--- src/rtl/shift_reg2_driver_if.sv ---
// Bundles the request, response and shift-register pins of shift_reg2_driver.
// The master modport is the driver's view of these pins.
interface shift_reg2_driver_if;
    logic       req_valid;
    logic       req_ready;
    logic [7:0] req_data;
    logic       req_dir;
    logic [3:0] req_count;
    logic       rsp_valid;
    logic       rsp_ready;
    logic [7:0] rsp_data;
    logic       rsp_err;
    logic       sr_enable;
    logic [2:0] sr_shift_direction;
    logic [7:0] sr_data_in;
    logic [7:0] sr_data_out;
    logic       busy;

    modport master (
        input  req_valid, req_data, req_dir, req_count, rsp_ready, sr_data_out,
        output req_ready, rsp_valid, rsp_data, rsp_err,
        output sr_enable, sr_shift_direction, sr_data_in, busy
    );

    modport slave (
        output req_valid, req_data, req_dir, req_count, rsp_ready, sr_data_out,
        input  req_ready, rsp_valid, rsp_data, rsp_err,
        input  sr_enable, sr_shift_direction, sr_data_in, busy
    );
endinterface

--- src/rtl/shift_reg2_driver.sv ---
// Drives an 8-bit shift register through load/shift/capture for each request and
// compares the read-back value against an internal reference model.
module shift_reg2_driver #(
    parameter logic [2:0]  CODE_LOAD = 3'b011,
    parameter logic [2:0]  CODE_SHR  = 3'b000,
    parameter logic [2:0]  CODE_SHL  = 3'b100,
    parameter int unsigned MAX_CNT   = 8
) (
    input  logic                i_clk,
    input  logic                i_reset,
    shift_reg2_driver_if.master io_bus
);

    localparam logic [3:0] MaxCnt = 4'(MAX_CNT);

    typedef enum logic [2:0] {
        StIdle,
        StLoad,
        StShift,
        StCapture,
        StResp
    } state_e;

    state_e     r_state;
    state_e     w_state_next;
    logic [7:0] r_data;
    logic       r_dir;
    logic [3:0] r_cnt;
    logic [3:0] w_cnt_next;
    logic [7:0] r_model;
    logic [7:0] w_model_next;
    logic [7:0] r_rsp_data;
    logic       r_rsp_err;
    logic       w_accept;
    logic [3:0] w_req_cnt_sat;

    assign w_accept      = io_bus.req_valid && (r_state == StIdle);
    assign w_req_cnt_sat = (io_bus.req_count > MaxCnt) ? MaxCnt : io_bus.req_count;

    always_comb begin
        w_state_next = r_state;
        w_cnt_next   = r_cnt;
        w_model_next = r_model;
        unique case (r_state)
            StIdle: begin
                if (w_accept) begin
                    w_state_next = StLoad;
                    w_cnt_next   = w_req_cnt_sat;
                    w_model_next = io_bus.req_data;
                end
            end
            StLoad: begin
                w_state_next = (r_cnt != 4'd0) ? StShift : StCapture;
            end
            StShift: begin
                w_cnt_next   = r_cnt - 4'd1;
                w_model_next = r_dir ? {r_model[6:0], 1'b0} : {1'b0, r_model[7:1]};
                if (r_cnt == 4'd1) begin
                    w_state_next = StCapture;
                end
            end
            StCapture: begin
                w_state_next = StResp;
            end
            StResp: begin
                if (io_bus.rsp_ready) begin
                    w_state_next = StIdle;
                end
            end
            default: begin
                w_state_next = StIdle;
            end
        endcase
    end

    always_ff @(posedge i_clk or posedge i_reset) begin
        if (i_reset) begin
            r_state    <= StIdle;
            r_data     <= 8'h00;
            r_dir      <= 1'b0;
            r_cnt      <= 4'd0;
            r_model    <= 8'h00;
            r_rsp_data <= 8'h00;
            r_rsp_err  <= 1'b0;
        end else begin
            r_state <= w_state_next;
            r_cnt   <= w_cnt_next;
            r_model <= w_model_next;
            if (w_accept) begin
                r_data <= io_bus.req_data;
                r_dir  <= io_bus.req_dir;
            end
            if (r_state == StCapture) begin
                r_rsp_data <= io_bus.sr_data_out;
                r_rsp_err  <= (io_bus.sr_data_out != r_model);
            end
        end
    end

    // Register pins decode from state only, so reset drops sr_enable immediately.
    always_comb begin
        io_bus.sr_enable          = 1'b0;
        io_bus.sr_shift_direction = CODE_LOAD;
        io_bus.sr_data_in         = 8'h00;
        unique case (r_state)
            StLoad: begin
                io_bus.sr_enable  = 1'b1;
                io_bus.sr_data_in = r_data;
            end
            StShift: begin
                io_bus.sr_enable          = 1'b1;
                io_bus.sr_shift_direction = r_dir ? CODE_SHL : CODE_SHR;
            end
            default: begin
            end
        endcase
    end

    assign io_bus.req_ready = (r_state == StIdle);
    assign io_bus.rsp_valid = (r_state == StResp);
    assign io_bus.rsp_data  = r_rsp_data;
    assign io_bus.rsp_err   = r_rsp_err;
    assign io_bus.busy      = (r_state != StIdle);

endmodule
--- src/flat_wrapper.sv ---
// flat-port wrapper written by rule: the top's interface ports become plain ports
module shift_reg2_driver_flat 
#(
    parameter logic [2:0]  CODE_LOAD = 3'b011,
    parameter logic [2:0]  CODE_SHR  = 3'b000,
    parameter logic [2:0]  CODE_SHL  = 3'b100,
    parameter int unsigned MAX_CNT   = 8
)
  (i_clk, i_reset, io_bus_req_valid, io_bus_req_data, io_bus_req_dir, io_bus_req_count, io_bus_rsp_ready, io_bus_sr_data_out, io_bus_req_ready, io_bus_rsp_valid, io_bus_rsp_data, io_bus_rsp_err, io_bus_sr_enable, io_bus_sr_shift_direction, io_bus_sr_data_in, io_bus_busy);
  shift_reg2_driver_if io_bus_i ();
  input  logic i_clk;
  input  logic i_reset;
  input wire logic [$bits(io_bus_i.req_valid)-1:0] io_bus_req_valid;
  input wire logic [$bits(io_bus_i.req_data)-1:0] io_bus_req_data;
  input wire logic [$bits(io_bus_i.req_dir)-1:0] io_bus_req_dir;
  input wire logic [$bits(io_bus_i.req_count)-1:0] io_bus_req_count;
  input wire logic [$bits(io_bus_i.rsp_ready)-1:0] io_bus_rsp_ready;
  input wire logic [$bits(io_bus_i.sr_data_out)-1:0] io_bus_sr_data_out;
  output wire logic [$bits(io_bus_i.req_ready)-1:0] io_bus_req_ready;
  output wire logic [$bits(io_bus_i.rsp_valid)-1:0] io_bus_rsp_valid;
  output wire logic [$bits(io_bus_i.rsp_data)-1:0] io_bus_rsp_data;
  output wire logic [$bits(io_bus_i.rsp_err)-1:0] io_bus_rsp_err;
  output wire logic [$bits(io_bus_i.sr_enable)-1:0] io_bus_sr_enable;
  output wire logic [$bits(io_bus_i.sr_shift_direction)-1:0] io_bus_sr_shift_direction;
  output wire logic [$bits(io_bus_i.sr_data_in)-1:0] io_bus_sr_data_in;
  output wire logic [$bits(io_bus_i.busy)-1:0] io_bus_busy;
  assign io_bus_i.req_valid = io_bus_req_valid;
  assign io_bus_i.req_data = io_bus_req_data;
  assign io_bus_i.req_dir = io_bus_req_dir;
  assign io_bus_i.req_count = io_bus_req_count;
  assign io_bus_i.rsp_ready = io_bus_rsp_ready;
  assign io_bus_i.sr_data_out = io_bus_sr_data_out;
  assign io_bus_req_ready = io_bus_i.req_ready;
  assign io_bus_rsp_valid = io_bus_i.rsp_valid;
  assign io_bus_rsp_data = io_bus_i.rsp_data;
  assign io_bus_rsp_err = io_bus_i.rsp_err;
  assign io_bus_sr_enable = io_bus_i.sr_enable;
  assign io_bus_sr_shift_direction = io_bus_i.sr_shift_direction;
  assign io_bus_sr_data_in = io_bus_i.sr_data_in;
  assign io_bus_busy = io_bus_i.busy;
  shift_reg2_driver #(.CODE_LOAD(CODE_LOAD), .CODE_SHR(CODE_SHR), .CODE_SHL(CODE_SHL), .MAX_CNT(MAX_CNT)) u_core (.i_clk(i_clk), .i_reset(i_reset), .io_bus(io_bus_i));
endmodule
--- config.mk ---
export PLATFORM = asap7
export DESIGN_NAME = shift_reg2_driver_flat
export DESIGN_NICKNAME = d
export VERILOG_FILES = /design/src/rtl/shift_reg2_driver_if.sv /design/src/rtl/shift_reg2_driver.sv /design/src/flat_wrapper.sv
export SDC_FILE = /design/constraint.sdc
export NUM_CORES = 1
export LEC_CHECK = 0
export BUFFER_PORTS_ARGS = -buffer_cell BUFx2_ASAP7_75t_R
export CAP_MARGIN = 20
export CORE_UTILIZATION = 37
export CORNER = WC
export CTS_CLUSTER_DIAMETER = 30
export DETAILED_ROUTE_END_ITERATION = 8
export PLACE_DENSITY_LB_ADDON = 0.1
export SYNTH_ARGS = -nofsm -noshare
export SYNTH_HDL_FRONTEND = slang
export SYNTH_SLANG_ARGS = --single-unit
--- constraint.sdc ---
# times in ps, capacitances in fF
create_clock -name i_clk -period 420 [get_ports i_clk]
set_input_delay 63 -clock i_clk [delete_from_list [all_inputs] [get_ports i_clk]]
set_output_delay 63 -clock i_clk [all_outputs]
set_load 2 [all_outputs]
==> flow_metrics.tcl, run 1 <==
set metrics [dict create \
    ys_seq_elements 33 \
    r2r_start "u_core.r_state[2]" \
    crit_path_end_kind "output pin" \
    nets 322 \
    placementRows 32 \
    syn-cell-area_um2 29.0 \
    cp.arrival_ps 359 \
    insertedDiodeCount 0 \
    mean_instance_size_in_the_synthesized_netlist_um2 0.139 \
    gp_congestion 0.511 \
    worstHoldStart "io_bus_rsp_ready" \
    floorplan.io_pins 49 \
    design.die.area_um2 118 \
    groute.usage.overall_pct 6.31 \
    power_leakage_nw 339 \
    first_global_vias 2032 \
    synth_ff_type "DFFASRHQNx1_ASAP7_75t_R" \
    cts_hold_repair.buffers 0 \
    dpl-instance-area_um2 34.8 \
    timing.critical_path.from "u_core.r_state[2]" \
    timing.max_cap.violations 0 \
    largest_net_degree_at_the_start_of_global_routing 34 \
    route.antenna.remaining_nets 0 \
    globalRoute.totalOverflow 0 \
    critical_path_peak_fanout 5 \
    r2r_end "u_core.r_model[5]" \
    cts.root.buffer_cell "BUFx2_ASAP7_75t_R" \
    final_cells 362 \
    crit_required_ps 357 \
    initial_core_util_pct 38.1 \
    min-delay-path-class "in2reg" \
    m4RoutedLength_um 39 \
    worst_margin_pin_slew_ps 228 \
    violations "negative setup slack" \
    dp_hpwl_um 426 \
    global_route_wire_length_before_repair_um 970 \
    clock_sinks 33 \
    rr_worst_depth 5 \
    hold-path-endpoint "u_core.r_state[2]" \
    num-fill-cells 450 \
    wl_m2_um 232 \
    final_period_minus_worst_setup_slack_ps 422 \
    fin_total_pwr_mw 0.502 \
    dp.cells 347 \
    slew_headroom_pct 28.6 \
    ir_worst_vdd_mv 3.00 \
    ctsHtreeMaxLevel 2 \
    final-hold-violation-count 0 \
    yosys.cell_types.count 29 \
    port-buffer-count 48 \
    worst_slack_ps -2.21 \
    unrepaired_setup_endpoints_after_global_routing "true" \
    numCtsBuffers 5 \
    via_count 2134 \
    drc 0 \
    yosysWarningCount 1 \
    ys_async_sr_fraction_pct 100 \
    final-setup-viol-count 3 \
    timing.clock.skew_ps 7.50 \
    timing.final.crit_share_pct 101 \
    post_synthesis_cell_count 209 \
    finalMaxSlewViolations 0 \
    p_per_area_mw_per_mm2 13800 \
    via_per_inst 5.90 \
    synth_seq_area_share_pct 43.2 \
    cts_tree "built" \
    wl_m3_um 285 \
    wl_um 587 \
    routedWlPerCell_um 1.62 \
    run_status "finished with violations" \
    fp.dieW_um 10.9 \
    area_growth_syn_to_layout_pct 25.4 \
    whs_path_depth 4 \
    timing.fmax_mhz 2370 \
    drt_iter0_drc 44 \
    r2r_slack_ps 18 \
    die_y_um 10.9 \
    final_instance_area_um2 36.3 \
    drive_above_1_share_pct 43.3 \
    drt_pre_antenna_iters 2 \
    core_area_um2 76.0 \
    path_class "reg2out" \
    path_clk_slew_ps 49 \
    max-clock-path-buffers 2 \
    timing.critical_path.from_type "flop" \
    clock_latency_on_the_worst_skew_pair_ps 75 \
]
[per-layer routing]
layer	global-route usage (%)	part of all wire [%]	vias up
M7	0	0	-
M6	0	0	0
M5	2.43	5.1	0
M4	2.11	6.6	31
M3	12.1	49	106
M2	14.3	40	1181
M1	-	-	816
[report_power, final]
| group | total (mW) | switching [mW] | internal (mW) |
|---|---|---|---|
| registers | 0.168 | 0.0376 | 0.130 |
| clock network | 0.0425 | 0.0242 | 0.0183 |
| logic | 0.291 | 0.138 | 0.153 |
| total | 0.502 | 0.200 | 0.302 |
[cells in the final DEF, fill, tap and decap left out, types with 2 or more instances in the layout]
cell	n
BUFx2_ASAP7_75t_R	54
OAI21x1_ASAP7_75t_R	2
XNOR2x1_ASAP7_75t_R	4
AND2x2_ASAP7_75t_R	2
AND4x1_ASAP7_75t_R	2
OR2x2_ASAP7_75t_R	2
AND3x1_ASAP7_75t_R	3
NAND2x1_ASAP7_75t_R	32
OR3x2_ASAP7_75t_R	2
TIEHIx1_ASAP7_75t_R	33
OA21x2_ASAP7_75t_R	39
NOR2x1_ASAP7_75t_R	10
OR4x1_ASAP7_75t_R	4
BUFx3_ASAP7_75t_R	14
AOI21x1_ASAP7_75t_R	5
DFFASRHQNx1_ASAP7_75t_R	33
INVx2_ASAP7_75t_R	3
INVx1_ASAP7_75t_R	22
AO21x1_ASAP7_75t_R	13
OR3x1_ASAP7_75t_R	2
NAND2x2_ASAP7_75t_R	2
XNOR2x2_ASAP7_75t_R	4
AO32x1_ASAP7_75t_R	2
[final cells by class]
type | count | area [µm²] | share of cell area, %
Timing Repair Buffer | 63 | 4.87 | 13.4
Sequential cell | 33 | 12.5 | 34.4
Clock buffer | 7 | 0.612 | 1.69
Tie cell | 33 | 1.44 | 3.97
Tap cell | 64 | 1.87 | 5.14
Inverter | 25 | 1.14 | 3.13
Clock inverter | 1 | 0.0729 | 0.201
Multi-Input combinational cell | 136 | 13.8 | 38.0
[cell usage after synthesis, types with 3 or more instances]
cell | instances | share of area, %
NOR2x1_ASAP7_75t_R | 11 | 3.3
OA21x2_ASAP7_75t_R | 39 | 14
AND3x1_ASAP7_75t_R | 4 | 1.2
BUFx3_ASAP7_75t_R | 5 | 1.5
NAND2x1_ASAP7_75t_R | 32 | 9.7
BUFx2_ASAP7_75t_R | 4 | 1.0
DFFASRHQNx1_ASAP7_75t_R | 33 | 43
BUFx6f_ASAP7_75t_R | 4 | 2.0
XNOR2x1_ASAP7_75t_R | 4 | 2.4
OR4x1_ASAP7_75t_R | 4 | 1.4
AOI21x1_ASAP7_75t_R | 5 | 2.0
OR3x1_ASAP7_75t_R | 3 | 0.91
XNOR2x2_ASAP7_75t_R | 4 | 2.2
AO21x1_ASAP7_75t_R | 13 | 3.9
INVx1_ASAP7_75t_R | 24 | 3.6
[worst max-delay path by stage]
| stage | endpoint |
|---|---|
| 2_1_floorplan | u_core.r_model[3] |
| 3_3_place_gp | io_bus_sr_data_in[4] |
| 3_5_place_dp | io_bus_sr_data_in[1] |
| 4_1_cts | io_bus_sr_enable |
| 5_1_grt | io_bus_sr_data_in[1] |
| 6_report | io_bus_sr_enable |
[stage by stage]
| step | setup WS [ps] | setup TNS, ps | hold slack, ps | utilization (%) |
|---|---|---|---|---|
| after floorplan | 78.3 | 0 | 72.8 | - |
| after global placement | 26.7 | 0 | 90.4 | 45.8 |
| after detailed placement | 19.1 | 0 | 89.3 | 45.8 |
| after CTS | -11.8 | -64.9 | 9.54 | 47.6 |
| after global routing | -18.4 | -141 | 8.81 | 47.8 |
| final | -2.21 | -3.16 | 12.6 | 47.8 |
[registers in the layout, summed over array words and instances, names as in the netlist]
register / cells
u_core.io_bus.rsp_data: 8
u_core.r_model: 8
u_core.r_state: 3
u_core.io_bus.rsp_err: 1
u_core.r_dir: 1
u_core.r_cnt: 4
u_core.r_data: 8
[cell families after synthesis]
group	count (synthesis)	share of synthesized area [%]
flops	33	43.2
xor+xnor	8	4.63
simple gates	64	20.2
buf+inv	40	9.66
compound gates	63	22.2
other cells	1	0.151
[repair_timing]
item | CTS | global route
setup endpoints to repair | 12 | 18
resized for setup | 15 | 2
setup buffers | 5 | 1
pin swaps | 1 | 1
gates cloned | 1 | 0
[worst max-delay path: stages, from the launching register on]
cell	delay, ps
DFFASRHQNx1_ASAP7_75t_R	123
INVx2_ASAP7_75t_R	30
OR3x2_ASAP7_75t_R	75
NAND2x1_ASAP7_75t_R	24
BUFx3_ASAP7_75t_R	31
(Power assumes the default switching activity.)
==> run 2: changes to the inputs <==
--- a/config.mk
+++ b/config.mk
@@ -7,7 +7,7 @@
 export LEC_CHECK = 0
 export BUFFER_PORTS_ARGS = -buffer_cell BUFx2_ASAP7_75t_R
 export CAP_MARGIN = 20
-export CORE_UTILIZATION = 37
+export CORE_UTILIZATION = 55
 export CORNER = WC
 export CTS_CLUSTER_DIAMETER = 30
 export DETAILED_ROUTE_END_ITERATION = 8
==> run 2 against run 1 <==
- the flow still finishes with violations (negative setup slack)
- combinational power grew 1%
- global-route usage grew 2.1 points
- sequential share of layout area rose by 0.25 points
- non-clock buffer count grew 2
- clock skew is 1.6 ps lower
- final cell count decreased by 3.3%
- count of clock-buffer cells in the layout shrank 1
- critical path type unchanged
- largest cell class unchanged
==> flow_metrics.tcl, run 2 (synthesis gave the netlist of run 1 again) <==
set metrics [dict create \
    run_status "finished with violations" \
    violations "negative setup slack" \
    drt_iter0_drc 35 \
    worst_slack_ps -5.65 \
    crit_required_ps 357 \
    max-clock-path-buffers 2 \
    commonest_cells_after_routing_fill_and_taps_aside "BUFx2_ASAP7_75t_R (56), OA21x2_ASAP7_75t_R (39), DFFASRHQNx1_ASAP7_75t_R (33), TIEHIx1_ASAP7_75t_R (33), NAND2x1_ASAP7_75t_R (32)" \
    cp_buf_inv_count 2 \
    ctsHtreeMaxLevel 2 \
    critical_path.cell_chain "BUFx3, OR3x2, NOR2x1, BUFx3" \
    num-fill-cells 270 \
    postLayoutCoreUtil_pct 71.5 \
    layout_commonest_cell "BUFx2_ASAP7_75t_R" \
    timing.clock.skew_ps 5.90 \
    die_y_um 9.26 \
    final_period_minus_worst_setup_slack_ps 426 \
    ir_worst_vdd_mv 3.11 \
    crit_path_max_incr_delay_ps 128 \
    port-buffer-count 48 \
    final_instance_area_um2 36.1 \
    placementRows 26 \
    final.hold.worst_slack_ps 14.4 \
    gp_congestion 0.526 \
    clock_sinks 33 \
    cts_tree "built" \
    p_per_area_mw_per_mm2 14000 \
    dpl-instance-area_um2 34.4 \
    via_count 2093 \
    slew_headroom_pct 31.2 \
    drt_pre_antenna_iters 3 \
    final_cells 350 \
    cp.arrival_ps 363 \
    dp_hpwl_um 387 \
    drive_above_1_share_pct 43.3 \
    nets 324 \
    core_area_um2 50.4 \
    groute.usage.overall_pct 8.37 \
    tns_ps -15.1 \
    critical_path.most_common_cell "BUFx3_ASAP7_75t_R" \
    largest_net_degree_at_the_start_of_global_routing 34 \
    insertedDiodeCount 0 \
    critical-path-top-delay-family "flip-flops" \
    final-hold-violation-count 0 \
    worst_margin_pin_slew_ps 220 \
    cts_hold_repair.buffers 0 \
    global_route_wire_length_before_repair_um 923 \
    cts.root.buffer_cell "BUFx2_ASAP7_75t_R" \
    drc 0 \
    unrepaired_setup_endpoints_after_global_routing "true" \
    area_growth_syn_to_layout_pct 24.4 \
    timing.final.crit_share_pct 101 \
    min-delay-path-class "in2reg" \
    crit_path_end_kind "output pin" \
    routedWlPerCell_um 1.56 \
    design.die.area_um2 85.7 \
    timing.critical_path.from_type "flop" \
    finalMaxSlewViolations 0 \
    whs_path_depth 2 \
    final-setup-viol-count 3 \
    via_per_inst 5.98 \
    wl_um 545 \
    timing.fmax_mhz 2350 \
    globalRoute.totalOverflow 0 \
    power_leakage_nw 339 \
    clock_latency_on_the_worst_skew_pair_ps 76 \
    initial_core_util_pct 57.5 \
    critical_path_peak_fanout 5 \
    first_global_vias 2020 \
    path_clk_slew_ps 44 \
    fp.dieW_um 9.26 \
    route.antenna.remaining_nets 0 \
    rr_worst_depth 7 \
    floorplan.io_pins 49 \
    numCtsBuffers 5 \
    timing.critical_path.slowest_stage_cell "DFFASRHQNx1_ASAP7_75t_R" \
    path_class "reg2out" \
    critical_path_cell_count 4 \
    timing.max_cap.violations 0 \
    dp.cells 334 \
]
-- run 2: cell count changes in the layout (fill, tap and decap cells not counted) --
cell,previous run,this run
BUFx2_ASAP7_75t_R,54,56
BUFx3_ASAP7_75t_R,14,12
BUFx10_ASAP7_75t_R,0,1
BUFx6f_ASAP7_75t_R,1,2
BUFx8_ASAP7_75t_R,1,0
INVx2_ASAP7_75t_R,3,2
-- run 2: layout make-up --
class	instances	area [µm²]	share of cell area [%]
inverters	25	1.15	3.19
repair buffers	65	5.06	14.0
clock buffers	6	0.569	1.58
tie cells	33	1.44	4.00
flip-flops and latches	33	12.5	34.7
well taps	52	1.52	4.20
multi-input cells	136	13.8	38.3
-- run 2: power by group --
part	internal (mW)	switching (mW)
combinational	0.157	0.139
clock	0.0173	0.0227
sequential	0.130	0.0379
total	0.304	0.199
-- run 2: worst paths after layout --
kind                                   start                   end  slack, ps
setup / recovery           u_core.r_state[0]  io_bus_sr_data_in[1]         -6
hold reg to reg              u_core.r_cnt[3]       u_core.r_cnt[3]         92
max in group asynchronous            i_reset     u_core.r_state[2]        330
min in group asynchronous            i_reset      u_core.r_data[3]         32
setup reg to reg           u_core.r_state[2]     u_core.r_model[0]         21
hold / removal                io_bus_req_dir          u_core.r_dir         14
-- run 2: worst register-to-register path, delay by kind of cell, from the launching register on --
| kind | cells | stage delay (ps) |
|---|---|---|
| simple gates | 1 | 23 |
| flops | 1 | 104 |
| compound gates | 3 | 110 |
| buf+inv | 3 | 134 |
-- run 2: stage by stage --
stage          setup slack, ps  total power, mW
6_report                 -5.65            0.503
5_1_grt                  -22.1            0.525
4_1_cts                  -3.68            0.500
3_5_place_dp              19.9            0.444
3_3_place_gp              29.9            0.442
2_1_floorplan             78.3            0.409
-- run 2: repair_timing --
item | in CTS | in global routing
gates resized for setup | 10 | 9
setup buffers | 8 | 1
pin swaps | 3 | 2
cloned | 1 | 0
endpoints found under the hold margin | 0 | 0
endpoints found under the setup margin | 13 | 13
-- run 2: routing by layer --
layer	wire [µm]	GRT usage [%]	up-vias
M1	-	-	820
M2	196	17.9	1123
M3	267	16.4	116
M4	46	3.02	34
M5	34	3.85	0
M6	0	0	0
M7	0	0	-
==> run 3: changes to the inputs <==
--- a/config.mk
+++ b/config.mk
@@ -11,7 +11,7 @@
 export CORNER = WC
 export CTS_CLUSTER_DIAMETER = 30
 export DETAILED_ROUTE_END_ITERATION = 8
-export PLACE_DENSITY_LB_ADDON = 0.1
+export PLACE_DENSITY = 0.87
 export SYNTH_ARGS = -nofsm -noshare
 export SYNTH_HDL_FRONTEND = slang
 export SYNTH_SLANG_ARGS = --single-unit
==> run 3 against run 2 <==
- the flow still finishes with violations (negative setup slack)
- utilization rose by 0.95 points
- first-iteration DRC count grew 2.9%
- non-clock buffer count is 1 higher
- critical path type unchanged
- hold slack worse by 2.6 ps
- design area is 1.3% higher
- largest cell class unchanged
- worst setup slack got worse by 2.1 ps
- global-route usage fell by 0.14 points
- register-to-register slack gained 14 ps
- clock skew increased by 1.5 ps
- die area unchanged
- routed wire length increased by 4.2%
==> flow_metrics.tcl, run 3 (synthesis gave the netlist of run 1 again) <==
set metrics [dict create \
    placementRows 26 \
    r2r_start "u_core.r_state[0]" \
    critical_path.cell_chain "BUFx3, OR3x2, NOR2x1, BUFx3" \
    power_leakage_nw 346 \
    ctsHtreeMaxLevel 2 \
    worstHoldStart "io_bus_req_dir" \
    globalRoute.totalOverflow 0 \
    final_instance_area_um2 36.6 \
    slew_headroom_pct 30.6 \
    timing.clock.skew_ps 7.41 \
    port-buffer-count 48 \
    critical_path.most_common_cell "BUFx3_ASAP7_75t_R" \
    path_class "reg2out" \
    via_per_inst 6.17 \
    cp.arrival_ps 365 \
    routedWlPerCell_um 1.61 \
    clock_latency_on_the_worst_skew_pair_ps 77 \
    clock_sinks 33 \
    largest_net_degree_at_the_start_of_global_routing 34 \
    p_per_area_mw_per_mm2 14200 \
    floorplan.io_pins 49 \
    cts_hold_repair.buffers 0 \
    timing.critical_path.from_type "flop" \
    groute.usage.overall_pct 8.23 \
    die_y_um 9.26 \
    final_period_minus_worst_setup_slack_ps 428 \
    via_count 2177 \
    dpl-instance-area_um2 34.3 \
    critical-path-top-delay-family "flip-flops" \
    drc 0 \
    cp_buf_inv_count 2 \
    worst_slack_ps -7.75 \
    cts.root.buffer_cell "BUFx2_ASAP7_75t_R" \
    route.antenna.remaining_nets 0 \
    unrepaired_setup_endpoints_after_global_routing "true" \
    ir_worst_vdd_mv 3.12 \
    worst_margin_pin_slew_ps 222 \
    initial_core_util_pct 57.5 \
    run_status "finished with violations" \
    crit_path_max_incr_delay_ps 108 \
    crit_required_ps 357 \
    insertedDiodeCount 0 \
    fin_total_pwr_mw 0.520 \
    min-delay-path-class "in2reg" \
    core_area_um2 50.4 \
    final-hold-violation-count 0 \
    cts_tree "built" \
    timing.critical_path.slowest_stage_cell "DFFASRHQNx1_ASAP7_75t_R" \
    path_clk_slew_ps 48 \
    fp.dieW_um 9.26 \
    design.die.area_um2 85.7 \
    drt_iter0_drc 36 \
    critical_path_peak_fanout 6 \
    crit_path_end_kind "output pin" \
    timing.fmax_mhz 2340 \
    timing.critical_path.from "u_core.r_state[0]" \
    wl_um 568 \
    drt_pre_antenna_iters 2 \
    first_global_vias 1999 \
    dp_hpwl_um 396 \
    commonest_cells_after_routing_fill_and_taps_aside "BUFx2_ASAP7_75t_R (60), OA21x2_ASAP7_75t_R (39), DFFASRHQNx1_ASAP7_75t_R (33), TIEHIx1_ASAP7_75t_R (33), NAND2x1_ASAP7_75t_R (32)" \
    finalMaxSlewViolations 0 \
    final-setup-viol-count 6 \
    timing.max_cap.violations 0 \
    layout_commonest_cell "BUFx2_ASAP7_75t_R" \
    violations "negative setup slack" \
    num-fill-cells 261 \
    numCtsBuffers 5 \
    nets 325 \
    timing.final.crit_share_pct 102 \
    global_route_wire_length_before_repair_um 905 \
    area_growth_syn_to_layout_pct 26.1 \
    max-clock-path-buffers 2 \
    gp_congestion 0.542 \
    drive_above_1_share_pct 43.9 \
]
[run 3: cell count changes in the layout (fill, tap and decap cells not counted)]
| cell | previous run | this run |
|---|---|---|
| BUFx3_ASAP7_75t_R | 12 | 9 |
| BUFx6f_ASAP7_75t_R | 2 | 3 |
| BUFx10_ASAP7_75t_R | 1 | 2 |
| AND3x2_ASAP7_75t_R | 1 | 0 |
| BUFx2_ASAP7_75t_R | 56 | 60 |
| AND3x4_ASAP7_75t_R | 0 | 1 |
[run 3: path summary, 6_finish.rpt]
path                                        end  slack (ps)  cells after the start
setup / recovery           io_bus_sr_data_in[7]          -8                      4
hold / removal                     u_core.r_dir          12                      2
setup reg to reg              u_core.r_model[6]          35                      7
hold reg to reg                 u_core.r_cnt[3]          88                      1
max in group asynchronous     u_core.r_state[0]         332                      2
min in group asynchronous      u_core.r_data[2]          34                      2
[run 3: what timing repair did]
| item | in CTS | in global routing |
|---|---|---|
| endpoints found under the setup margin | 13 | 13 |
| gates resized for setup | 10 | 8 |
| cloned | 1 | 0 |
| pin swaps | 2 | 2 |
| setup buffers | 7 | 4 |
[run 3: per-stage QoR]
step	worst slack, ps	instances	hold WS (ps)	setup TNS (ps)	util, %
2_1_floorplan	78.3	241	72.8	0	-
3_3_place_gp	30.9	333	87.8	0	68.1
3_5_place_dp	20.2	333	88.9	0	68.1
4_1_cts	-1.81	349	10.4	-1.81	71.3
5_1_grt	-21.0	353	6.50	-105	72.5
6_report	-7.75	353	11.8	-14.9	72.5
[run 3: power by group]
group / internal [mW] / switching, mW
Clock: 0.0268 / 0.0240
Combinational: 0.160 / 0.141
Sequential: 0.130 / 0.0376
[run 3: final cells by class]
cell class                 count  area [µm²]  area share [%]
timing repair buffer          66        5.16            14.1
multi-input combinational    136        13.9            38.1
tie                           33        1.44            3.95
sequential                    33        12.5            34.2
clock buffer                   8       0.846            2.31
tap                           52        1.52            4.15
inverter                      25        1.15            3.15
[run 3: routing by layer]
| layer | wire (µm) | share of wire, % | vias up | global-route usage (%) |
|---|---|---|---|---|
| M2 | 193 | 34 | 1162 | 16.6 |
| M1 | - | - | 823 | - |
| M6 | 0 | 0 | 0 | 0 |
| M4 | 48 | 8.5 | 37 | 2.79 |
| M5 | 30 | 5.3 | 2 | 3.65 |
| M7 | 0 | 0 | - | 0 |
| M3 | 295 | 52 | 153 | 17.2 |
